The PDK used here is IHP SG13G2 with a modified .lib file: the timing, capacitance and power values were changed, while the .lef, .gds and wire RC files are unchanged. All results below are for the modified .lib, and differ from what the original PDK gives.

## config.mk

```make
export PLATFORM = ihp-sg13g2
export DESIGN_NAME = traffic_light_monitor
export DESIGN_NICKNAME = d
export VERILOG_FILES = /design/src/rtl/traffic_light_monitor.sv
export SDC_FILE = /design/constraint.sdc
export NUM_CORES = 1
export LEC_CHECK = 0
export BUFFER_PORTS_ARGS = -buffer_cell sg13g2_buf_2
export CAP_MARGIN = 10
export CORE_UTILIZATION = 50
export CTS_BUF_LIST = sg13g2_buf_4
export CTS_CLUSTER_SIZE = 4
export DETAILED_ROUTE_END_ITERATION = 10
export LIB_FILES = /design/modified/sg13g2_stdcell_typ_1p20V_25C.lib
export PLACE_DENSITY = 0.72
export SLEW_MARGIN = 20
export SYNTH_ARGS = -nofsm -noshare
export SYNTH_HDL_FRONTEND = slang
export SYNTH_SLANG_ARGS = --single-unit
export TNS_END_PERCENT = 5
```

## constraint.sdc

```tcl
create_clock -name clk -period 1.6 [get_ports clk]
set_clock_uncertainty 0.2 [all_clocks]
set_input_delay 0.16 -clock clk [delete_from_list [all_inputs] [get_ports clk]]
set_output_delay 0.16 -clock clk [all_outputs]
set_load 0.05 [all_outputs]
```

## src/rtl/traffic_light_monitor.sv

```systemverilog
// rtl/traffic_light_monitor.sv - safety observer for traffic_light_controller outputs (optional TLM_COUNT_CHECK_EN countdown check)
module traffic_light_monitor #(
    parameter int MAX_PHASE_CYCLES = 1000,
    parameter int CNT_W            = 16
) (
    input  logic             clk,
    input  logic             rst_n,
    input  logic [2:0]       street_a,
    input  logic [2:0]       street_b,
    input  logic [6:0]       hex0,
    input  logic [6:0]       hex1,
    input  logic [6:0]       hex2,
    input  logic [6:0]       hex3,
    input  logic             clr_fault,
    output logic [2:0]       phase,
    output logic [6:0]       count_a,
    output logic [6:0]       count_b,
    output logic             count_valid,
    output logic             fault_conflict,
    output logic             fault_seq,
    output logic             fault_illegal,
    output logic             fault_timeout,
    output logic             fault_any,
    output logic [CNT_W-1:0] phase_changes
);

    localparam int TMR_W = (MAX_PHASE_CYCLES > 2) ? $clog2(MAX_PHASE_CYCLES) : 1;
    localparam logic [TMR_W-1:0] TMR_LAST = TMR_W'(MAX_PHASE_CYCLES - 1);

    typedef enum logic [2:0] {
        S_SYNC  = 3'd0,
        S_AG    = 3'd1,
        S_AY    = 3'd2,
        S_BG    = 3'd3,
        S_BY    = 3'd4,
        S_FAULT = 3'd5
    } state_t;

    // Returns {legal, digit} for an active-low {g,f,e,d,c,b,a} pattern.
    function automatic logic [4:0] seg_dec(input logic [6:0] s);
        case (s)
            7'b1000000: seg_dec = {1'b1, 4'd0};
            7'b1111001: seg_dec = {1'b1, 4'd1};
            7'b0100100: seg_dec = {1'b1, 4'd2};
            7'b0110000: seg_dec = {1'b1, 4'd3};
            7'b0011001: seg_dec = {1'b1, 4'd4};
            7'b0010010: seg_dec = {1'b1, 4'd5};
            7'b0000010: seg_dec = {1'b1, 4'd6};
            7'b1111000: seg_dec = {1'b1, 4'd7};
            7'b0000000: seg_dec = {1'b1, 4'd8};
            7'b0010000: seg_dec = {1'b1, 4'd9};
            default:    seg_dec = 5'd0;
        endcase
    endfunction

    // Stage-1 sample registers; r_primed masks the cleared contents right after reset.
    logic [2:0] r_street_a, r_street_b;
    logic [6:0] r_hex0, r_hex1, r_hex2, r_hex3;
    logic       r_clr;
    logic       r_primed;

    // Stage-2 state
    state_t          r_state, w_state_nx;
    logic [TMR_W-1:0] r_timer, w_timer_nx;
    logic [CNT_W-1:0] r_pc, w_pc_nx;
    logic            r_armed, w_armed_nx;
    logic            r_f_conf, r_f_seq, r_f_ill, r_f_tmo;
    logic            w_f_conf_nx, w_f_seq_nx, w_f_ill_nx, w_f_tmo_nx;
    logic [6:0]      r_count_a, r_count_b;
    logic            r_count_valid;

    // Decode and check signals
    logic [4:0] w_d0, w_d1, w_d2, w_d3;
    logic       w_digits_ok;
    logic [6:0] w_cnt_a, w_cnt_b;
    logic       w_a_red, w_a_yel, w_a_grn, w_b_red, w_b_yel, w_b_grn;
    logic       w_light_bad, w_conflict;
    state_t     w_pair, w_succ;
    logic       w_pair_valid, w_in_phase, w_advance, w_stay, w_seq_bad, w_tmo, w_cnt_bad;
    logic       w_new_conf, w_new_seq, w_new_ill, w_new_tmo, w_new_any;

    // Register every input once before any decoding.
    always_ff @(posedge clk or negedge rst_n) begin
        if (!rst_n) begin
            r_street_a <= '0;
            r_street_b <= '0;
            r_hex0     <= '0;
            r_hex1     <= '0;
            r_hex2     <= '0;
            r_hex3     <= '0;
            r_clr      <= 1'b0;
            r_primed   <= 1'b0;
        end else begin
            r_street_a <= street_a;
            r_street_b <= street_b;
            r_hex0     <= hex0;
            r_hex1     <= hex1;
            r_hex2     <= hex2;
            r_hex3     <= hex3;
            r_clr      <= clr_fault;
            r_primed   <= 1'b1;
        end
    end

    // Decode digits and classify the light pair from the sampled inputs.
    always_comb begin
        w_d0        = seg_dec(r_hex0);
        w_d1        = seg_dec(r_hex1);
        w_d2        = seg_dec(r_hex2);
        w_d3        = seg_dec(r_hex3);
        w_digits_ok = w_d0[4] & w_d1[4] & w_d2[4] & w_d3[4];
        w_cnt_a     = 7'(w_d1[3:0]) * 7'd10 + 7'(w_d0[3:0]);
        w_cnt_b     = 7'(w_d3[3:0]) * 7'd10 + 7'(w_d2[3:0]);

        w_a_red = (r_street_a == 3'b100);
        w_a_yel = (r_street_a == 3'b010);
        w_a_grn = (r_street_a == 3'b001);
        w_b_red = (r_street_b == 3'b100);
        w_b_yel = (r_street_b == 3'b010);
        w_b_grn = (r_street_b == 3'b001);

        w_light_bad = !(w_a_red | w_a_yel | w_a_grn) || !(w_b_red | w_b_yel | w_b_grn);
        w_conflict  = !w_a_red && !w_b_red;

        // S_SYNC here stands for "no phase pair" (all-red or faulty lights).
        w_pair = S_SYNC;
        if (w_a_grn && w_b_red) w_pair = S_AG;
        if (w_a_yel && w_b_red) w_pair = S_AY;
        if (w_a_red && w_b_grn) w_pair = S_BG;
        if (w_a_red && w_b_yel) w_pair = S_BY;
        w_pair_valid = (w_pair != S_SYNC);

        case (r_state)
            S_AG:    w_succ = S_AY;
            S_AY:    w_succ = S_BG;
            S_BG:    w_succ = S_BY;
            S_BY:    w_succ = S_AG;
            default: w_succ = S_SYNC;
        endcase
    end

    // Sequence, timeout and countdown checks feeding the fault flags.
    always_comb begin
        w_in_phase = (r_state == S_AG) || (r_state == S_AY) ||
                     (r_state == S_BG) || (r_state == S_BY);
        w_advance  = w_in_phase && w_pair_valid && (w_pair == w_succ);
        w_stay     = w_in_phase && !w_advance;
        w_seq_bad  = w_in_phase && w_pair_valid && (w_pair != r_state) && !w_advance;
        w_tmo      = w_stay && (r_timer >= TMR_LAST);
`ifdef TLM_COUNT_CHECK_EN
        w_cnt_bad  = w_stay && r_armed && w_digits_ok &&
                     !(((w_cnt_a == r_count_a) || (w_cnt_a + 7'd1 == r_count_a)) &&
                       ((w_cnt_b == r_count_b) || (w_cnt_b + 7'd1 == r_count_b)));
`else
        w_cnt_bad  = 1'b0;
`endif
        w_new_conf = w_conflict;
        w_new_ill  = w_light_bad || !w_digits_ok;
        w_new_seq  = w_seq_bad || w_cnt_bad;
        w_new_tmo  = w_tmo;
        w_new_any  = w_new_conf | w_new_ill | w_new_seq | w_new_tmo;
    end

    // Next-state logic: clear beats faults, faults beat phase tracking.
    always_comb begin
        w_state_nx  = r_state;
        w_timer_nx  = r_timer;
        w_pc_nx     = r_pc;
        w_armed_nx  = r_armed;
        w_f_conf_nx = r_f_conf | w_new_conf;
        w_f_seq_nx  = r_f_seq  | w_new_seq;
        w_f_ill_nx  = r_f_ill  | w_new_ill;
        w_f_tmo_nx  = r_f_tmo  | w_new_tmo;
        if (r_clr) begin
            w_state_nx  = S_SYNC;
            w_timer_nx  = '0;
            w_armed_nx  = 1'b0;
            w_f_conf_nx = 1'b0;
            w_f_seq_nx  = 1'b0;
            w_f_ill_nx  = 1'b0;
            w_f_tmo_nx  = 1'b0;
        end else if (w_new_any || r_state == S_FAULT) begin
            w_state_nx = S_FAULT;
            w_timer_nx = '0;
            w_armed_nx = 1'b0;
        end else if (r_state == S_SYNC) begin
            if (w_pair_valid) begin
                w_state_nx = w_pair;
                w_timer_nx = '0;
                w_armed_nx = w_digits_ok;
            end
        end else if (w_advance) begin
            w_state_nx = w_pair;
            w_timer_nx = '0;
            w_pc_nx    = (&r_pc) ? r_pc : r_pc + 1'b1;
            w_armed_nx = w_digits_ok;
        end else begin
            w_timer_nx = r_timer + 1'b1;
            w_armed_nx = r_armed | w_digits_ok;
        end
    end

    // Stage-2 registers: FSM, timer, counters and sticky flags.
    always_ff @(posedge clk or negedge rst_n) begin
        if (!rst_n) begin
            r_state       <= S_SYNC;
            r_timer       <= '0;
            r_pc          <= '0;
            r_armed       <= 1'b0;
            r_f_conf      <= 1'b0;
            r_f_seq       <= 1'b0;
            r_f_ill       <= 1'b0;
            r_f_tmo       <= 1'b0;
            r_count_a     <= '0;
            r_count_b     <= '0;
            r_count_valid <= 1'b0;
        end else if (r_primed) begin
            r_state       <= w_state_nx;
            r_timer       <= w_timer_nx;
            r_pc          <= w_pc_nx;
            r_armed       <= w_armed_nx;
            r_f_conf      <= w_f_conf_nx;
            r_f_seq       <= w_f_seq_nx;
            r_f_ill       <= w_f_ill_nx;
            r_f_tmo       <= w_f_tmo_nx;
            r_count_valid <= w_digits_ok;
            if (w_digits_ok) begin
                r_count_a <= w_cnt_a;
                r_count_b <= w_cnt_b;
            end
        end
    end

    assign phase          = r_state;
    assign count_a        = r_count_a;
    assign count_b        = r_count_b;
    assign count_valid    = r_count_valid;
    assign fault_conflict = r_f_conf;
    assign fault_seq      = r_f_seq;
    assign fault_illegal  = r_f_ill;
    assign fault_timeout  = r_f_tmo;
    assign fault_any      = r_f_conf | r_f_seq | r_f_ill | r_f_tmo;
    assign phase_changes  = r_pc;

endmodule

```

## ihp-sg13g2_excerpts/config.mk

```make
# Some lines of ihp-sg13g2/config.mk
# The design's config.mk overrides what is set with ?=.
export DONT_USE_CELLS += \
sg13g2_lgcp_1 \
sg13g2_sighold \
sg13g2_slgcp_1 \
sg13g2_dfrbp_2
export IO_PLACER_V ?= Metal2
export IO_PLACER_H ?= Metal3
export CORE_MARGIN ?= 17.5
export PLACE_DENSITY ?= 0.65
export MIN_ROUTING_LAYER    ?= Metal2
export MAX_ROUTING_LAYER    ?= Metal5
```

## ihp-sg13g2_excerpts/tech.lef

```lef
# Some lines of ihp-sg13g2/lef/sg13g2_tech.lef
LAYER Metal1
  TYPE ROUTING ;
  DIRECTION HORIZONTAL ;
  PITCH 0.42 ;
  WIDTH 0.16 ;
END Metal1
LAYER Metal2
  TYPE ROUTING ;
  DIRECTION VERTICAL ;
  PITCH 0.48 ;
  WIDTH 0.20 ;
END Metal2
LAYER Metal3
  TYPE ROUTING ;
  DIRECTION HORIZONTAL ;
  PITCH 0.42 ;
  WIDTH 0.20 ;
END Metal3
LAYER Metal4
  TYPE ROUTING ;
  DIRECTION VERTICAL ;
  PITCH 0.48 ;
  WIDTH 0.20 ;
END Metal4
LAYER Metal5
  TYPE ROUTING ;
  DIRECTION HORIZONTAL ;
  PITCH 0.42 ;
  WIDTH 0.20 ;
END Metal5
# Some lines of ihp-sg13g2/lef/sg13g2_stdcell.lef
SITE CoreSite
  CLASS CORE ;
  SIZE 0.48 BY 3.78 ;
END CoreSite
```

## ihp-sg13g2_excerpts/setRC.tcl

```tcl
# Some lines of ihp-sg13g2/setRC.tcl
# Resistance in kohm and capacitance in pF, per um of wire. Final timing uses extracted values instead.
set_layer_rc -layer Metal2 -resistance 2.53519E-03 -capacitance 1.69121E-04
set_layer_rc -layer Metal3 -resistance 1.54329E-03 -capacitance 1.82832E-04
set_layer_rc -layer Metal4 -resistance 6.31424E-04 -capacitance 1.66454E-04
set_layer_rc -layer Metal5 -resistance 6.84051E-04 -capacitance 8.57431E-05
set_wire_rc -signal -resistance 2.07259E-03 -capacitance 1.73072E-04
set_wire_rc -clock -resistance 2.48603E-03 -capacitance 1.44812E-04
```

## ihp-sg13g2_excerpts/modified/cells.lib

```liberty
/* modified .lib: these are not the original PDK's values */
/* An excerpt, not the whole library; the values are the modified ones that the flow read. Cells:
   for some kinds of gate, the type with the most instances after synthesis of the first run. It
   also covers part of the worst setup path after synthesis of the first run. Delay tables are given
   for some arcs of that path, cut to the rows and columns near its slews and loads. Further tables
   are examples, with their first few index points only. Other cells, attributes and tables are
   omitted. */
/* /design/modified/sg13g2_stdcell_typ_1p20V_25C.lib (modified) */
library (sg13g2_stdcell_typ_1p20V_25C) {
  delay_model : table_lookup;
  capacitive_load_unit (1,pf);
  leakage_power_unit : "1pW";
  time_unit : "1ns";
  voltage_unit : "1V";
  nom_voltage : 1.2;
  power_lut_template (POWER_7x7ds1) {
    variable_1 : input_transition_time;
    variable_2 : total_output_net_capacitance;
  }
  lu_table_template (TIMING_DELAY_7x7ds1) {
    variable_1 : input_net_transition;
    variable_2 : total_output_net_capacitance;
  }
  power_lut_template (passive_POWER_7x1ds1) {
    variable_1 : input_transition_time;
  }
  cell (sg13g2_a21oi_1) {
    area : 9.072;
    cell_leakage_power : 95.0159;
    pin (Y) {
      direction : "output";
      function : "!((A1*A2)+B1)";
      timing () {
        related_pin : "A1";
        timing_sense : negative_unate;
        timing_type : combinational;
        cell_rise (TIMING_DELAY_7x7ds1) {
          index_1 ("0.0186, 0.0966");
          index_2 ("0.001, 0.0234, 0.039");
          values ( \
            "0.0262697, 0.100074, 0.150492", \
            "0.0406828, 0.118251, 0.168907" \
          );
        }
      }
    }
    pin (A1) {
      direction : "input";
      capacitance : 0.00370712;
    }
    pin (A2) {
      direction : "input";
      capacitance : 0.00375087;
    }
    pin (B1) {
      direction : "input";
      capacitance : 0.0035403;
    }
  }
  cell (sg13g2_and2_1) {
    area : 9.072;
    cell_leakage_power : 133.482;
    pin (X) {
      direction : "output";
      function : "(A*B)";
      timing () {
        related_pin : "A";
        timing_sense : positive_unate;
        timing_type : combinational;
        cell_rise (TIMING_DELAY_7x7ds1) {
          index_1 ("0.0186, 0.0966");
          index_2 ("0.001, 0.0234, 0.039");
          values ( \
            "0.0338117, 0.0688918, 0.0911804", \
            "0.0502285, 0.085805, 0.108055" \
          );
        }
      }
    }
    pin (A) {
      direction : "input";
      capacitance : 0.00315277;
    }
    pin (B) {
      direction : "input";
      capacitance : 0.00314479;
    }
  }
  cell (sg13g2_buf_1) {
    area : 7.2576;
    cell_leakage_power : 59.5712;
    pin (X) {
      direction : "output";
      function : "A";
    }
    pin (A) {
      direction : "input";
      capacitance : 0.00258026;
    }
  }
  cell (sg13g2_buf_16) {
    area : 45.36;
    pin (X) {
      direction : "output";
      function : "A";
      timing () {
        related_pin : "A";
        timing_sense : positive_unate;
        timing_type : combinational;
        cell_fall (TIMING_DELAY_7x7ds1) {
          index_1 ("0.0186, 0.0966");
          index_2 ("0.001, 0.3744");
          values ( \
            "0.0309302, 0.0634844", \
            "0.0490769, 0.0822651" \
          );
        }
      }
    }
    pin (A) {
      direction : "input";
      capacitance : 0.0194369;
    }
  }
  cell (sg13g2_dfrbpq_1) {
    area : 48.9888;
    cell_leakage_power : 449.254;
    pin (Q) {
      direction : "output";
      function : "IQ";
      timing () {
        related_pin : "CLK";
        timing_sense : non_unate;
        timing_type : rising_edge;
        cell_fall (TIMING_DELAY_7x7ds1) {
          index_1 ("0.0186, 0.0966");
          index_2 ("0.001, 0.0234");
          values ( \
            "0.0879424, 0.119197", \
            "0.10938, 0.140706" \
          );
        }
      }
    }
    pin (CLK) {
      direction : "input";
      capacitance : 0.00326822;
      internal_power () {
        rise_power (passive_POWER_7x1ds1) {
          index_1 ("0.0186, 0.0966, 0.174");
          values ( \
            "0.0115991, 0.0111935, 0.0112212" \
          );
        }
      }
    }
    pin (D) {
      direction : "input";
      capacitance : 0.00167515;
    }
    pin (RESET_B) {
      direction : "input";
      capacitance : 0.00600226;
    }
    ff (IQ,IQN) {
      clear : "RESET_B'";
      clocked_on : "CLK";
      next_state : "D";
    }
  }
  cell (sg13g2_inv_1) {
    area : 5.4432;
    cell_leakage_power : 39.692;
    pin (Y) {
      direction : "output";
      function : "!(A)";
      timing () {
        related_pin : "A";
        timing_sense : negative_unate;
        timing_type : combinational;
        cell_rise (TIMING_DELAY_7x7ds1) {
          index_1 ("0.0186, 0.0966, 0.174");
          index_2 ("0.001, 0.0234, 0.039");
          values ( \
            "0.0152179, 0.0628237, 0.0948214", \
            "0.0294767, 0.0942605, 0.127533", \
            "0.0365999, 0.119162, 0.156315" \
          );
        }
      }
    }
    pin (A) {
      direction : "input";
      capacitance : 0.0030395;
    }
  }
  cell (sg13g2_mux2_1) {
    area : 18.144;
    cell_leakage_power : 140.413;
    pin (X) {
      direction : "output";
      function : "(!S*A0)+(S*A1)";
      timing () {
        related_pin : "A0";
        timing_sense : positive_unate;
        timing_type : combinational;
        cell_rise (TIMING_DELAY_7x7ds1) {
          index_1 ("0.0186, 0.0966");
          index_2 ("0.001, 0.0234, 0.039");
          values ( \
            "0.0521009, 0.0986729, 0.127947", \
            "0.0755211, 0.122313, 0.15165" \
          );
        }
      }
    }
    pin (A0) {
      direction : "input";
      capacitance : 0.00364252;
    }
    pin (A1) {
      direction : "input";
      capacitance : 0.00377884;
    }
    pin (S) {
      direction : "input";
      capacitance : 0.00661591;
    }
  }
  cell (sg13g2_nand2_1) {
    area : 7.2576;
    cell_leakage_power : 79.6207;
    pin (Y) {
      direction : "output";
      function : "!(A*B)";
    }
    pin (A) {
      direction : "input";
      capacitance : 0.00380943;
    }
    pin (B) {
      direction : "input";
      capacitance : 0.00393112;
    }
  }
  cell (sg13g2_nand3b_1) {
    area : 12.7008;
    pin (Y) {
      direction : "output";
      function : "!(!A_N*B*C)";
      timing () {
        related_pin : "C";
        timing_sense : negative_unate;
        timing_type : combinational;
        cell_fall (TIMING_DELAY_7x7ds1) {
          index_1 ("0.0186, 0.0966");
          index_2 ("0.001, 0.0234");
          values ( \
            "0.0511995, 0.166864", \
            "0.0724384, 0.192908" \
          );
        }
      }
    }
    pin (A_N) {
      direction : "input";
      capacitance : 0.00293378;
    }
    pin (B) {
      direction : "input";
      capacitance : 0.00392448;
    }
    pin (C) {
      direction : "input";
      capacitance : 0.00394659;
    }
  }
  cell (sg13g2_nor2_1) {
    area : 7.2576;
    cell_leakage_power : 53.071;
    pin (Y) {
      direction : "output";
      function : "!(A+B)";
    }
    pin (A) {
      direction : "input";
      capacitance : 0.00450021;
    }
    pin (B) {
      direction : "input";
      capacitance : 0.00432021;
    }
  }
  cell (sg13g2_nor3_2) {
    area : 16.3296;
    pin (Y) {
      direction : "output";
      function : "!(A+B+C)";
      timing () {
        related_pin : "B";
        timing_sense : negative_unate;
        timing_type : combinational;
        cell_rise (TIMING_DELAY_7x7ds1) {
          index_1 ("0.0186, 0.0966, 0.174");
          index_2 ("0.001, 0.0468, 0.078");
          values ( \
            "0.051111, 0.212822, 0.32125", \
            "0.0705024, 0.235806, 0.344661", \
            "0.0820059, 0.256493, 0.365557" \
          );
        }
      }
    }
    pin (A) {
      direction : "input";
      capacitance : 0.00852434;
    }
    pin (B) {
      direction : "input";
      capacitance : 0.00851266;
    }
    pin (C) {
      direction : "input";
      capacitance : 0.00824634;
    }
  }
  cell (sg13g2_nor4_2) {
    area : 21.7728;
    pin (Y) {
      direction : "output";
      function : "!(A+B+C+D)";
      timing () {
        related_pin : "A";
        timing_sense : negative_unate;
        timing_type : combinational;
        cell_rise (TIMING_DELAY_7x7ds1) {
          index_1 ("0.0966, 0.174");
          index_2 ("0.001, 0.0468");
          values ( \
            "0.107961, 0.325575", \
            "0.121118, 0.341007" \
          );
        }
      }
    }
    pin (A) {
      direction : "input";
      capacitance : 0.00852314;
    }
    pin (B) {
      direction : "input";
      capacitance : 0.0084614;
    }
    pin (C) {
      direction : "input";
      capacitance : 0.00839465;
    }
    pin (D) {
      direction : "input";
      capacitance : 0.00819028;
    }
  }
  cell (sg13g2_o21ai_1) {
    area : 9.072;
    cell_leakage_power : 122.841;
    pin (Y) {
      direction : "output";
      function : "!((A1+A2)*B1)";
      timing () {
        related_pin : "A1";
        timing_sense : negative_unate;
        timing_type : combinational;
        cell_rise (TIMING_DELAY_7x7ds1) {
          index_1 ("0.0186, 0.0966, 0.174, 0.3294");
          index_2 ("0.001, 0.0234, 0.039");
          values ( \
            "0.0621626, 0.207973, 0.307815", \
            "0.0886739, 0.23811, 0.338215", \
            "0.105912, 0.263901, 0.364373", \
            "0.130367, 0.311105, 0.415795" \
          );
        }
      }
      internal_power () {
        related_pin : "B1";
        rise_power (POWER_7x7ds1) {
          index_1 ("0.0186, 0.0966");
          index_2 ("0.001, 0.0234");
          values ( \
            "0.00191602, 0.00249704", \
            "0.0017425, 0.00223001" \
          );
        }
      }
    }
    pin (A1) {
      direction : "input";
      capacitance : 0.00458531;
    }
    pin (A2) {
      direction : "input";
      capacitance : 0.00454322;
    }
    pin (B1) {
      direction : "input";
      capacitance : 0.0043651;
    }
  }
  cell (sg13g2_or2_1) {
    area : 9.072;
    cell_leakage_power : 87.3202;
    pin (X) {
      direction : "output";
      function : "(A+B)";
      timing () {
        related_pin : "A";
        timing_sense : positive_unate;
        timing_type : combinational;
        cell_rise (TIMING_DELAY_7x7ds1) {
          index_1 ("0.0186, 0.0966");
          index_2 ("0.001, 0.0234, 0.039");
          values ( \
            "0.0450934, 0.0978728, 0.132619", \
            "0.0748243, 0.128022, 0.162811" \
          );
        }
      }
    }
    pin (A) {
      direction : "input";
      capacitance : 0.00348094;
    }
    pin (B) {
      direction : "input";
      capacitance : 0.00323894;
    }
  }
  cell (sg13g2_tiehi) {
    area : 7.2576;
    cell_leakage_power : 56.3241;
    pin (L_HI) {
      direction : "output";
      function : "1";
    }
  }
  cell (sg13g2_xnor2_1) {
    area : 14.5152;
    cell_leakage_power : 188.924;
    pin (Y) {
      direction : "output";
      function : "!(A^B)";
      timing () {
        related_pin : "A";
        timing_sense : non_unate;
        timing_type : combinational;
        cell_rise (TIMING_DELAY_7x7ds1) {
          index_1 ("0.0186, 0.0966");
          index_2 ("0.001, 0.0234, 0.039");
          values ( \
            "0.0380773, 0.13049, 0.193443", \
            "0.0573565, 0.153008, 0.216215" \
          );
        }
      }
      internal_power () {
        related_pin : "B";
        rise_power (POWER_7x7ds1) {
          index_1 ("0.0186, 0.0966");
          index_2 ("0.001, 0.0234, 0.039");
          values ( \
            "0.00994333, 0.009902, 0.00967641", \
            "0.00952184, 0.0097189, 0.00967101" \
          );
        }
      }
    }
    pin (A) {
      direction : "input";
      capacitance : 0.00747698;
    }
    pin (B) {
      direction : "input";
      capacitance : 0.00676745;
    }
  }
}
```

The following results are with the modified .lib, not the original.
* After elaboration in Yosys (flattened, before gate mapping)
Cells that the tools add are included.
** Operators by class
- $add $sub $neg :: 4
- Multipliers :: 2
- Divide/modulo/power cells :: 0
- $lt $le $gt $ge :: 1
- Equality and inequality tests :: 50
- Shift-type cells :: 0
- Multiplexer cells :: 23
- Bitwise operators :: 21
- Reduce and logical (&&, ||, !) cells :: 35
** Operators with widths (number)
- case mux 5 bit (10 select lines) :: 4
- equality test 7 x 5 -> 1 bit (second input constant) :: 12
- equality test 7 bit (second input constant) :: 12
- equality test 7 x 6 -> 1 bit (second input constant) :: 8
- two-way mux 10 bit :: 5
- equality test 7 x 2 -> 1 bit (second input constant) :: 4
- logical NOT 7 bit :: 4
- two-way mux 3 bit :: 8
- adder 16 x 1 -> 16 bit (second input constant) :: 1
- AND reduction 16 bit :: 1
- adder 7 x 4 -> 7 bit :: 2
- OR 1 bit :: 14
- equality test 3 x 2 -> 1 bit (second input constant) :: 4
- equality test 3 bit (second input constant) :: 4
- multiplier 4 x 3 -> 6 bit (second input constant) :: 2
- case mux 3 bit (4 select lines) :: 1
- logical AND 1 bit :: 11
- adder 10 x 1 -> 10 bit (second input constant) :: 1
- greater-or-equal comparator 10 bit (second input constant) :: 1
- equality test 3 x 1 -> 1 bit (second input constant) :: 3
- logical NOT 1 bit :: 6
- logical OR 1 bit :: 6
- AND reduction 6 bit :: 1
- two-way mux 1 bit :: 5
- other kinds (10) :: 16
** Storage, ports and cells
- Register bits after elaboration :: 84
- Latch bits :: 0
- Memory bits (writable) :: 0
- Memory bits (read-only) :: 0
- Word-level logic and storage cells :: 154
- Memories kept :: 0

* Longest topological paths before layout
Gate-level depths: netlist of the first run.
- Depth after elaboration :: 16
- Gate-level depth with buffers :: 12
- Gate-level depth less buffers :: 8

* Worst setup path after synthesis of the first run
Ideal clock, no wire load.
- Path type :: register to register
- Start :: register r_street_a[2]
- End :: register r_timer[2]
- Data arrival time :: 1176 ps
- Required time :: 1327 ps
- Path slack :: 151 ps
- Stages on the path, launching flop included :: 9
- Path buffers :: 1
- Clock period less this slack :: 1449 ps
- Cells stage by stage :: dfrbpq_1 > buf_16 > o21ai_1 > nand3_1 > nor3_2 > nand3b_1 > nor4_2 > nand2_2 > o21ai_1
** On the way
- Word-level cells in the longest chain between the ends :: 16
- Elaborated cells on any way between the ends :: 38
- Those cells by class :: eq/ne (6); mux (8); bitwise (5); reduce/logical (19)
** Ends and longest elaborated chain
- start: declaration :: line 57 : logic [2:0] r_street_a, r_street_b;
- start signal: assignment :: line 94 : r_street_a <= street_a;
- equality test 3 x 1 -> 1 bit :: line 117 : w_a_grn = (r_street_a == 3'b001);
- logical AND 1 bit :: line 127 : if (w_a_grn && w_b_red) w_pair = S_AG;
- two-way mux 1 bit :: line 127
- two-way mux 3 bit :: line 128 : if (w_a_yel && w_b_red) w_pair = S_AY;
- two-way mux 3 bit :: line 129 : if (w_a_red && w_b_grn) w_pair = S_BG;
- two-way mux 3 bit :: line 130 : if (w_a_red && w_b_yel) w_pair = S_BY;
- nonzero test 3 bit :: line 131 : w_pair_valid = (w_pair != S_SYNC);
- logical AND 1 bit :: line 146, 148
- logical AND 1 bit :: line 146 : w_advance = w_in_phase && w_pair_valid && (w_pair == w_succ);
- logical NOT 1 bit :: line 147, 148
- logical AND 1 bit, on equally long branches :: line 148, 147
- OR 1 bit / logical AND 1 bit (equally long branches) :: line 161, 149
- OR 1 bit :: line 161 : w_new_any = w_new_conf | w_new_ill | w_new_seq | w_new_tmo;
- logical OR 1 bit :: line 182 : end else if (w_new_any || r_state == S_FAULT) begin
- inequality test 4 bit (no source line) / two-way mux 10 bit (equally long branches)
- AND reduction 2 bit (no source line) / two-way mux 10 bit (equally long branches)
- end signal: assignment :: line 219 : r_timer <= w_timer_nx;
- end: declaration :: line 64 : logic [TMR_W-1:0] r_timer, w_timer_nx;
Parallel ways exist; a longest one is shown, timed or not.
A chain may end at the register's enable or synchronous reset.

* Worst setup path in the final report of the first run
- Start :: register r_hex1[3]
- End :: register r_timer[6]
** On the way
- Word-level cells in the longest chain between the ends :: 13
- Elaborated cells on any way between the ends :: 24
- Those cells by class :: eq/ne (10); mux (3); bitwise (6); reduce/logical (5)
** Ends and longest elaborated chain
- start: declaration :: line 58 : logic [6:0] r_hex0, r_hex1, r_hex2, r_hex3;
- start signal: assignment :: line 88 : r_hex1 <= '0;
- start signal: assignment :: line 97 : r_hex1 <= hex1;
- equality test 7 x 5 -> 1 bit, or another cell as far along :: line 41 : case (s)
- case mux 5 bit (10 select lines) (*) :: line 41
- AND 1 bit (*) (3 in series) :: line 111 : w_digits_ok = w_d0[4] & w_d1[4] & w_d2[4] & w_d3[4];
- logical NOT 1 bit (*) :: line 158 : w_new_ill = w_light_bad || !w_digits_ok;
- logical OR 1 bit (*) :: line 158
- OR 1 bit (*) (3 in series) :: line 161
- logical OR 1 bit (*) :: line 182
- inequality test 4 bit (no source line) / two-way mux 10 bit (equally long branches)
- AND reduction 2 bit (no source line) / two-way mux 10 bit (equally long branches)
Mark *: on every way between the ends. The rest lies on a longest branch, timed or not.

* Use of the excerpt's cells after synthesis of the first run
** Instances and area
- dfrbpq_1 :: number 84, area 4115.1 um^2
- o21ai_1 :: number 44, area 399.2 um^2
- nor2_1 :: number 39, area 283.0 um^2
- nand2_1 :: number 34, area 246.8 um^2
- inv_1 :: number 27, area 147.0 um^2
- a21oi_1 :: number 26, area 235.9 um^2
- buf_1 :: number 22, area 159.7 um^2
- xnor2_1 :: number 20, area 290.3 um^2
- and2_1 :: number 15, area 136.1 um^2
- mux2_1 :: number 14, area 254.0 um^2
- or2_1 :: number 10, area 90.7 um^2
- nand3b_1 :: number 6, area 76.2 um^2
- nor4_2 :: number 2, area 43.5 um^2
- nor3_2 :: number 2, area 32.7 um^2
- buf_16 :: number 1, area 45.4 um^2
- tiehi :: number 1, area 7.3 um^2
- other types (21) :: number 198, area 2178.3 um^2
- total :: number 545, area 8741.0 um^2

* Worst setup path after synthesis of the first run, arc by arc
Ideal clock, no wire load.
** Launch
- Path type :: register to register
- Clock arrival at the launching flip-flop :: 0.0000 ns
** Arc by arc
- dfrbpq_1 :: pins CLK->Q, transitions rise->fall, input slew 0.0000 ns, load 0.0191 pF, arc delay 0.1081 ns
- buf_16 :: pins A->X, transitions fall->fall, input slew 0.0378 ns, load 0.0330 pF, arc delay 0.0382 ns
- o21ai_1 :: pins A1->Y, transitions fall->rise, input slew 0.0112 ns, load 0.0041 pF, arc delay 0.0797 ns
- nand3_1 :: pins C->Y, transitions rise->fall, input slew 0.0712 ns, load 0.0120 pF, arc delay 0.1214 ns
- nor3_2 :: pins B->Y, transitions fall->rise, input slew 0.1076 ns, load 0.0121 pF, arc delay 0.1124 ns
- nand3b_1 :: pins C->Y, transitions rise->fall, input slew 0.0933 ns, load 0.0210 pF, arc delay 0.1789 ns
- nor4_2 :: pins A->Y, transitions fall->rise, input slew 0.1673 ns, load 0.0348 pF, arc delay 0.2820 ns
- nand2_2 :: pins A->Y, transitions rise->fall, input slew 0.2746 ns, load 0.0310 pF, arc delay 0.1559 ns
- o21ai_1 :: pins A1->Y, transitions fall->rise, input slew 0.1226 ns, load 0.0017 pF, arc delay 0.0990 ns
** At the end point
- Data arrival time :: 1.1756 ns
- Required time :: 1.3269 ns
- Path slack :: 0.1513 ns

The following results are with the modified .lib, not the original.
==> results of run 1 <==
critical path, cell delays in order, from the launching register on:
cell	delay, ns
sg13g2_dfrbpq_1	0.15
sg13g2_nor2b_1	0.17
sg13g2_and2_1	0.08
sg13g2_nand4_1	0.10
sg13g2_nand4_1	0.09
sg13g2_nand3_1	0.16
sg13g2_nor4_2	0.13
sg13g2_buf_1	0.10
sg13g2_buf_1	0.08
sg13g2_nand3_1	0.08
sg13g2_o21ai_1	0.08
Yosys cell counts (18+ instances only):
master / number / area share
sg13g2_a21oi_1: 26 / 0.027
sg13g2_a22oi_1: 21 / 0.026
sg13g2_buf_1: 22 / 0.018
sg13g2_dfrbpq_1: 84 / 0.47
sg13g2_inv_1: 27 / 0.017
sg13g2_nand2_1: 34 / 0.028
sg13g2_nand3_1: 20 / 0.021
sg13g2_nor2_1: 39 / 0.032
sg13g2_nor2b_1: 18 / 0.019
sg13g2_nor3_1: 22 / 0.023
sg13g2_o21ai_1: 44 / 0.046
sg13g2_xnor2_1: 20 / 0.033
what timing repair did:
item                                   CTS  global route
setup endpoints to repair                0             8
endpoints found under the hold margin   62             0
setup buffers                            0             2
hold buffers                            62             0
resized for setup                        0             3
flip-flops by register name, indices dropped and copies added (netlist names), 7 cells and up:
name	flops
count_a	7
count_b	7
phase_changes	16
r_hex0	7
r_hex1	7
r_hex2	7
r_hex3	7
r_timer	10
stage by stage:
stage | hold WS, ns | total power, µW
finish | 0.00105 | 4570
global route | 0.0209 | 4700
CTS | 0.00221 | 4580
detailed placement | -0.0371 | 3420
global placement | -0.0400 | 3420
floorplan | -0.0306 | 3330
cell type report:
class                           instances  area (µm²)
Clock buffer                           17         247
Clock inverter                         12        65.3
Fill cell                             847        6190
Inverter                               27         147
Multi-Input combinational cell        393        4100
Sequential cell                        84        4120
Tie cell                                1        7.26
Timing Repair Buffer                  183        2030
how the worst max path moves through the flow:
stage                                       start                            to  cells after the start
after floorplan           r_street_a[2]$_DFF_PN0_        r_timer[2]$_DFFE_PN0P_                      8
after global placement    r_street_b[2]$_DFF_PN0_        r_timer[9]$_DFFE_PN0P_                      9
after detailed placement      r_hex1[0]$_DFF_PN0_        r_timer[6]$_DFFE_PN0P_                     10
after CTS                 r_street_a[2]$_DFF_PN0_  phase_changes[7]$_DFFE_PN0P_                     10
after global routing          r_hex1[0]$_DFF_PN0_        r_timer[0]$_DFFE_PN0P_                     10
final                         r_hex1[3]$_DFF_PN0_        r_timer[6]$_DFFE_PN0P_                     10
power by group through the flow:
| stage | Combinational, µW | Clock, µW | Sequential, µW |
|---|---|---|---|
| 2_1_floorplan | 255 | 0 | 3070 |
| 3_3_place_gp | 326 | 0 | 3090 |
| 3_5_place_dp | 332 | 0 | 3090 |
| 4_1_cts | 412 | 1100 | 3070 |
| 5_1_grt | 445 | 1170 | 3080 |
| 6_report | 415 | 1080 | 3070 |
routing by layer:
layer | track usage | vias to the layer above
Metal1 | - | 2295
Metal5 | 0 | -
Metal2 | 0.215 | 1975
Metal4 | 0 | 0
Metal3 | 0.119 | 92
kinds of logic (layout without fill, tap and decap cells):
| logic type | count (synthesis) | after routing | share of synthesized area |
|---|---|---|---|
| XOR/XNOR | 34 | 34 | 0.0565 |
| multiplexers | 14 | 14 | 0.0291 |
| buffers and inverters | 67 | 239 | 0.0614 |
| flip-flops | 84 | 84 | 0.471 |
| other | 1 | 1 | 0.000830 |
| AO/OA/AOI/OAI | 104 | 104 | 0.119 |
| AND/OR/NAND/NOR | 241 | 241 | 0.263 |
==> impl_metrics.ini, run 1 <==
[grt]
number_of_global_route_vias_before_repair = 4364
grt_remaining_overflow = 0
global_route.usage.total = 0.0806
grt_first_pass_wirelength_mm = 26.6
grt_antenna_before_repair = 0
grt_start_max_net_pins = 17

[power_and_ir_drop]
net_switching_uw = 790
p_seq_frac = 0.673
leakage_uw = 0.412
internal_power_uw = 3780
ir_worst_vdd_v = 0.00490
power.share.clock = 0.236
power_density_nw_per_um2 = 427
combinationalPowerShare = 0.091
power.share.switching = 0.173

[sta]
max_slew_margin = 0.904
fmax_mhz = 677
final-setup-viol-count = 0
timing.final.ws_setup_ns = 0.123
setup_total_neg_slack_ns = 0
pins_over_their_fanout_limit = 1
hold_viol = 0
worst-slew-pin-transition_ns = 0.240
maxSlewViolCount = 0
rsz0062_at_grt = no
fin_crit_sh = 0.923
final_period_minus_worst_setup_slack_ns = 1.48

[cells_and_area]
layout.core_utilization = 0.634
instances_no_fill = 717
antenna_cells = 0
layout.cells.most_common = sg13g2_dfrbpq_1
most-common-layout-cells = 84 x sg13g2_dfrbpq_1, 78 x sg13g2_buf_2, 62 x sg13g2_dlygate4sd3_1
layout-area-overhead-vs-synth_pct = 22.5
stdcell_area_um2 = 10700
final_layout_size_suffix_gt1_frac = 0.153
fin_nets = 744

[placement]
dpl.cell_count = 624
gp_congestion = 0.527
quantity_of_i_o_buffers_inserted_on_ports = 75
pre_cts_slack_ns = 0.111
postPlaceCellArea_um2 = 9360
dpl.hpwl_mm = 12.0

[run_status]
run_status = finished with violations
failed_checks = max-fanout violations

[drt]
highest_layer = Metal4
routedLengthmetal2_mm = 8.91
routed_wirelength_mm = 16.3
metal4RoutedLength_um = 438
dr_total_vias = 4362
drt_first_pass_iters = 4
wl_metal3_mm = 7.00
drt-initial-drc-count = 245
route.detailed.drc = 0
antenna_violating_nets_post_route = 0
routed_wire_length_per_instance_um = 22.8
vias_per_cell = 6.08

[cts]
cts.sinks = 84
worst_setup_hold_path_clk_slew_ns = 0.02
tritoncts = done
clkLatencyLatePin_ns = 0.13
clock_tree.buffer_depth = 2
cts.htree.levels = 4
cts_made_buffers = 17
cell_chosen_for_the_clock_root = sg13g2_buf_4

[min_path]
min-delay-path-class = reg2reg
hold_path_depth = 2
whs_endpoint = count_b[4]$_DFFE_PN0P_
hold_path.startpoint = count_b[4]$_DFFE_PN0P_

[logic_synthesis]
syn-instance-count = 545
synth_top_flop_cell = sg13g2_dfrbpq_1
synthesis.yosys.warnings = 1
netlist-cell-type-count = 37
syn-cell-area_um2 = 8740
synth_sequential_area_ratio = 0.471
syn-num-nets = 582
synth.avg_cell_area_um2 = 16.0
synth_seq_cells = 84

[flow_run]
timing.max_cap.violations = 0

[critical_path]
worstRegToRegCells = 10
critPathRequiredTime_ns = 1.46
critical_path_arrival_ns = 1.33
r2r_setup_slack_ns = 0.12
rr_endpoint = r_timer[6]$_DFFE_PN0P_
worst-path-max-fanout = 8
critPathLaunchType = flip-flop
worst_r2r_startpoint = r_hex1[3]$_DFF_PN0_
crit_type = reg2reg
cp-end-kind = flip-flop

[floorplanning]
io_pins = 76
die_area_um2 = 28000
initial_core_util = 0.517
std_cell_core_area_um2 = 16900
taps = 0
floorplan.die.width_um = 167
core.rowCount = 34
floorplan.die.height_um = 167
No activity file was read; power rests on OpenSTA's default activity.
==> run 2, diff against run 1 <==
Settings changed: ABC_AREA from default to 1, SKIP_CTS_REPAIR_TIMING from default to 1.
The following results are with the modified .lib, not the original.
==> run 2 against run 1 <==
  * The run ends with negative hold slack, max-fanout violations unresolved
  * Via count decreased by 4.2%
  * Critical path depth increased by 2
  * Die area decreased by 0.38%
  * Worst setup slack improved by 0.11 ns
  * Clock-buffer cell count unchanged
==> impl_metrics.ini, run 2 <==
[critical_path]
worst_r2r_startpoint = phase_changes[0]$_DFFE_PN0P_
worst-path-max-fanout = 8
critPathRequiredTime_ns = 1.47
cp-end-kind = flip-flop
critical_path_arrival_ns = 1.23
crit_start = phase_changes[0]$_DFFE_PN0P_
crit_type = reg2reg
critPathLaunchType = flip-flop

[logic_synthesis]
netlist-cell-type-count = 34
synth_top_flop_cell = sg13g2_dfrbpq_1
synth_sequential_area_ratio = 0.473
synth_seq_cells = 84
synth.avg_cell_area_um2 = 14.5
syn-num-nets = 638
synth_area_leader_cell = sg13g2_dfrbpq_1
yosysTopAreaCellShare = 0.473
syn-cell-area_um2 = 8700
synth.most_common_cell = sg13g2_inv_1
synth_common_cells = 115 x sg13g2_inv_1, 93 x sg13g2_a21oi_1, 84 x sg13g2_dfrbpq_1
syn-instance-count = 601
synthesis.yosys.warnings = 1
ys_top_cells_by_area = sg13g2_dfrbpq_1 47%, sg13g2_a21oi_1 9.7%, sg13g2_inv_1 7.2%

[cts]
cts.sinks = 84
clock_tree.buffer_depth = 2
clkLatencyLatePin_ns = 0.14
cts.htree.levels = 4
cts_made_buffers = 17
tritoncts = done
worst_setup_hold_path_clk_slew_ns = 0.02
cell_chosen_for_the_clock_root = sg13g2_buf_4

[placement]
gp_congestion = 0.530
dpl.hpwl_mm = 11.5
pre_cts_slack_ns = 0.241
quantity_of_i_o_buffers_inserted_on_ports = 75

[sta]
timing.final.ws_setup_ns = 0.232
pins_over_their_fanout_limit = 1
hold_slack_ns = -0.0156
fmax_mhz = 731
fin_crit_sh = 0.855
hold_viol = 13
worst-slew-pin-transition_ns = 0.210
final_period_minus_worst_setup_slack_ns = 1.37
final-setup-viol-count = 0
setup_total_neg_slack_ns = 0
rsz0062_at_grt = no
max_slew_margin = 0.916
maxSlewViolCount = 0

[flow_run]
timing.max_cap.violations = 0

[run_status]
run_status = finished with violations
failed_checks = negative hold slack, max-fanout violations

[power_and_ir_drop]
leakage_uw = 0.427
power_density_nw_per_um2 = 432
post-layout-total-power_uw = 4500
ir_worst_vdd_v = 0.00507

[drt]
routed_wirelength_mm = 15.0
drt_first_pass_iters = 4
vias_per_cell = 5.51
route.detailed.drc = 0
metal4RoutedLength_um = 354
routedLengthmetal2_mm = 8.12
dr_total_vias = 4178
wl_metal3_mm = 6.50
routed_wire_length_per_instance_um = 19.8
drt-initial-drc-count = 199
antenna_violating_nets_post_route = 0

[floorplanning]
core.rowCount = 34
std_cell_core_area_um2 = 16900
die_area_um2 = 27900
floorplan.die.height_um = 167
taps = 0
io_pins = 76
floorplan.die.width_um = 167
initial_core_util = 0.515

[grt]
number_of_global_route_vias_before_repair = 4052
grt_remaining_overflow = 0
global_route.usage.total = 0.0731
grt_antenna_before_repair = 0
grt_first_pass_wirelength_mm = 24.0
grt_start_max_net_pins = 17

[min_path]
min-delay-path-class = reg2reg
hold_path.startpoint = r_timer[3]$_DFFE_PN0P_

[cells_and_area]
antenna_cells = 0
layout.cells.most_common = sg13g2_inv_1
largest_register_ff_count = 16
fin_nets = 785
regArea_um2 = 4120
layout-area-overhead-vs-synth_pct = 19.6
final_layout_size_suffix_gt1_frac = 0.169
multi_input_area_um2 = 3690
most-common-layout-cells = 127 x sg13g2_inv_1, 93 x sg13g2_a21oi_1, 84 x sg13g2_dfrbpq_1
fillers = 877
[run 2: path summary, 6_finish.rpt]
kind | to | slack, ns | cells after the start
max | phase_changes[0]$_DFFE_PN0P_ | 0.23 | 12
min | r_timer[3]$_DFFE_PN0P_ | -0.02 | 2
max reg2reg | phase_changes[0]$_DFFE_PN0P_ | 0.23 | 12
min reg2reg | r_timer[3]$_DFFE_PN0P_ | -0.02 | 2
max in group asynchronous | r_hex1[5]$_DFF_PN0_ | 0.74 | 5
min in group asynchronous | phase_changes[10]$_DFFE_PN0P_ | 0.12 | 2
[run 2: layout make-up]
class	count	area share
Multi-Input combinational cell	378	0.355
Tie cell	1	0.000698
Clock buffer	17	0.0237
Inverter	120	0.0644
Sequential cell	84	0.396
Timing Repair Buffer	146	0.154
Clock inverter	12	0.00628
[run 2: where the power goes]
group / switching (µW) / internal, µW
Sequential: 41.7 / 3020
Combinational: 175 / 178
Clock: 545 / 542
Total: 762 / 3740
[run 2: cells by family after synthesis]
family	after synthesis	share of synthesized area
buf+inv	138	0.102
other cells	1	0.000834
simple gates	233	0.248
flops	84	0.473
xor+xnor	30	0.0501
compound gates	115	0.126
[run 2: layer usage]
layer	vias up	share of wire	track usage
Metal1	2281	-	-
Metal2	1813	0.54	0.186
Metal3	84	0.43	0.114
Metal4	0	0.024	0.000818
Metal5	-	0	0
[run 2: critical path, stage by stage (launching register included)]
cell	delay, ns
sg13g2_dfrbpq_1	0.14
sg13g2_nand2_2	0.07
sg13g2_nor2_2	0.09
sg13g2_and3_2	0.09
sg13g2_and3_2	0.08
sg13g2_and3_2	0.09
sg13g2_and3_2	0.08
sg13g2_and3_2	0.08
sg13g2_and3_1	0.06
sg13g2_a21oi_2	0.07
sg13g2_and2_1	0.09
sg13g2_buf_1	0.07
sg13g2_xor2_1	0.07
[run 2: through the flow]
step | instances | util | instance area, µm² | hold slack (ns)
finish | 758 | 0.616 | 10400 | -0.0156
floorplan | 601 | - | 8700 | -0.0310
CTS | 713 | 0.572 | 9670 | -0.146
global route | 758 | 0.616 | 10400 | -0.00155
detailed placement | 684 | 0.554 | 9360 | -0.0284
global placement | 684 | 0.554 | 9360 | -0.0311
==> run 3, diff against run 2 <==
Clock period 1.6 ns to 1.55 ns, I/O delays scaled along.
The following results are with the modified .lib, not the original.
==> run 3 against run 2 <==
  * Utilization shrank 0.29 points
  * Total power increased by 3.0%
  * Non-clock buffer count fell by 3
  * Clock power barely moved
  * The flow still finishes with violations (negative hold slack, max-fanout violations)
==> impl_metrics.ini, run 3 (same netlist as run 2, synthesis figures left out) <==
[cts]
tritoncts = done
clkLatencyLatePin_ns = 0.14
worst_setup_hold_path_clk_slew_ns = 0.02
cts.sinks = 84
clock_tree.buffer_depth = 2
cell_chosen_for_the_clock_root = sg13g2_buf_4
cts_made_buffers = 17
cts.htree.levels = 4

[critical_path]
path_cells = nand2_2, nor2_2, and3_2, and3_2, and3_2, and3_2, and3_2, and3_1, a21oi_2, and2_1, buf_1, a21oi_1, inv_1
critPathRequiredTime_ns = 1.42
worst_path_most_repeated_cell = sg13g2_and3_2
critical_path_arrival_ns = 1.21
crit_type = reg2reg
slowest_delay_ns = 0.15
cp-end-kind = flip-flop
worst_path_max_delay_cell = sg13g2_dfrbpq_1
critical_path_buf_inv_count = 2
critical_path.top_delay_family = simple AND/OR/NAND/NOR gates
worst-path-max-fanout = 8
critPathLaunchType = flip-flop

[cells_and_area]
layout-area-overhead-vs-synth_pct = 19.0
most-common-layout-cells = 127 x sg13g2_inv_1, 93 x sg13g2_a21oi_1, 84 x sg13g2_dfrbpq_1
fin_nets = 782
final_layout_size_suffix_gt1_frac = 0.170
antenna_cells = 0
layout.cells.most_common = sg13g2_inv_1
largest_register_ff_count = 16
layout.core_utilization = 0.613

[drt]
dr_total_vias = 4218
drt-initial-drc-count = 264
route.detailed.drc = 0
antenna_violating_nets_post_route = 0
vias_per_cell = 5.59
routed_wire_length_per_instance_um = 20.2
routed_wirelength_mm = 15.2
drt_first_pass_iters = 4

[placement]
gp_congestion = 0.531
quantity_of_i_o_buffers_inserted_on_ports = 75
dpl.hpwl_mm = 11.7

[sta]
fin_crit_sh = 0.862
max_slew_margin = 0.920
setup_total_neg_slack_ns = 0
fmax_mhz = 749
pins_over_their_fanout_limit = 1
final-setup-viol-count = 0
hold_slack_ns = -0.0211
hold_viol = 15
final_period_minus_worst_setup_slack_ns = 1.34
rsz0062_at_grt = no
worst-slew-pin-transition_ns = 0.201
maxSlewViolCount = 0

[grt]
grt_remaining_overflow = 0
grt_antenna_before_repair = 0
number_of_global_route_vias_before_repair = 4139
grt_first_pass_wirelength_mm = 24.4
global_route.usage.total = 0.0747
grt_start_max_net_pins = 17

[power_and_ir_drop]
internal_power_uw = 3850
leakage_uw = 0.423
p_seq_frac = 0.681
net_switching_uw = 781
power.share.clock = 0.241
combinationalPowerShare = 0.078
power_density_nw_per_um2 = 448
power.share.switching = 0.168
ir_worst_vdd_v = 0.00696

[min_path]
min-delay-path-class = reg2reg

[floorplanning]
initial_core_util = 0.515
io_pins = 76
die_area_um2 = 27900
core.rowCount = 34
floorplan.die.height_um = 167
taps = 0
std_cell_core_area_um2 = 16900
floorplan.die.width_um = 167

[run_status]
failed_checks = negative hold slack, max-fanout violations
run_status = finished with violations

[flow_run]
timing.max_cap.violations = 0
## run 3: cell types whose count changed in the layout (fill, tap and decap cells not counted), sizes merged
cell | before | now
dlygate4sd3 | 45 | 42
## run 3: layout make-up
class | count | area [µm²]
Inverter | 120 | 670
Clock inverter | 12 | 65.3
Multi-Input combinational cell | 378 | 3690
Fill cell | 907 | 6550
Timing Repair Buffer | 143 | 1560
Clock buffer | 17 | 247
Tie cell | 1 | 7.26
Sequential cell | 84 | 4120
## run 3: per-stage QoR
step	hold WS [ns]	worst slack, ns	std cells	power (µW)	instance area (µm²)
2_1_floorplan	-0.0310	0.248	601	3350	8700
3_3_place_gp	-0.0309	0.264	684	3460	9360
3_5_place_dp	-0.0266	0.227	684	3470	9360
4_1_cts	-0.149	0.218	713	4590	9670
5_1_grt	0.000590	0.0585	755	4780	10400
6_report	-0.0211	0.214	755	4640	10400
## run 3: tightest hold or removal path, stage by stage, from the launching register on
cell,delay [ns]
sg13g2_dfrbpq_1,0.12
sg13g2_a21oi_1,0.03
sg13g2_inv_1,0.02
## run 3: power by group through the flow
stage | Combinational, µW | Clock (µW) | Sequential, µW
after floorplan | 167 | 0 | 3180
after global placement | 283 | 0 | 3170
after detailed placement | 290 | 0 | 3180
after CTS | 291 | 1150 | 3160
after global routing | 394 | 1230 | 3160
final | 362 | 1120 | 3160
## run 3: metal layers
layer	track usage	routed length (µm)	part of all wire
Metal2	0.188	8220	0.54
Metal3	0.118	6570	0.43
Metal5	0	0	0
Metal4	0.000654	447	0.029
## run 3: worst paths after layout
kind                                                from                             to  slack, ns  depth (start not counted)
min reg2reg                phase_changes[15]$_DFFE_PN0P_  phase_changes[15]$_DFFE_PN0P_      -0.02                          2
max in group asynchronous                          rst_n            r_hex1[6]$_DFF_PN0_       0.69                          5
min                        phase_changes[15]$_DFFE_PN0P_  phase_changes[15]$_DFFE_PN0P_      -0.02                          2
min in group asynchronous                          rst_n   phase_changes[9]$_DFFE_PN0P_       0.12                          2
max                         phase_changes[0]$_DFFE_PN0P_  phase_changes[10]$_DFFE_PN0P_       0.21                         13
max reg2reg                 phase_changes[0]$_DFFE_PN0P_  phase_changes[10]$_DFFE_PN0P_       0.21                         13
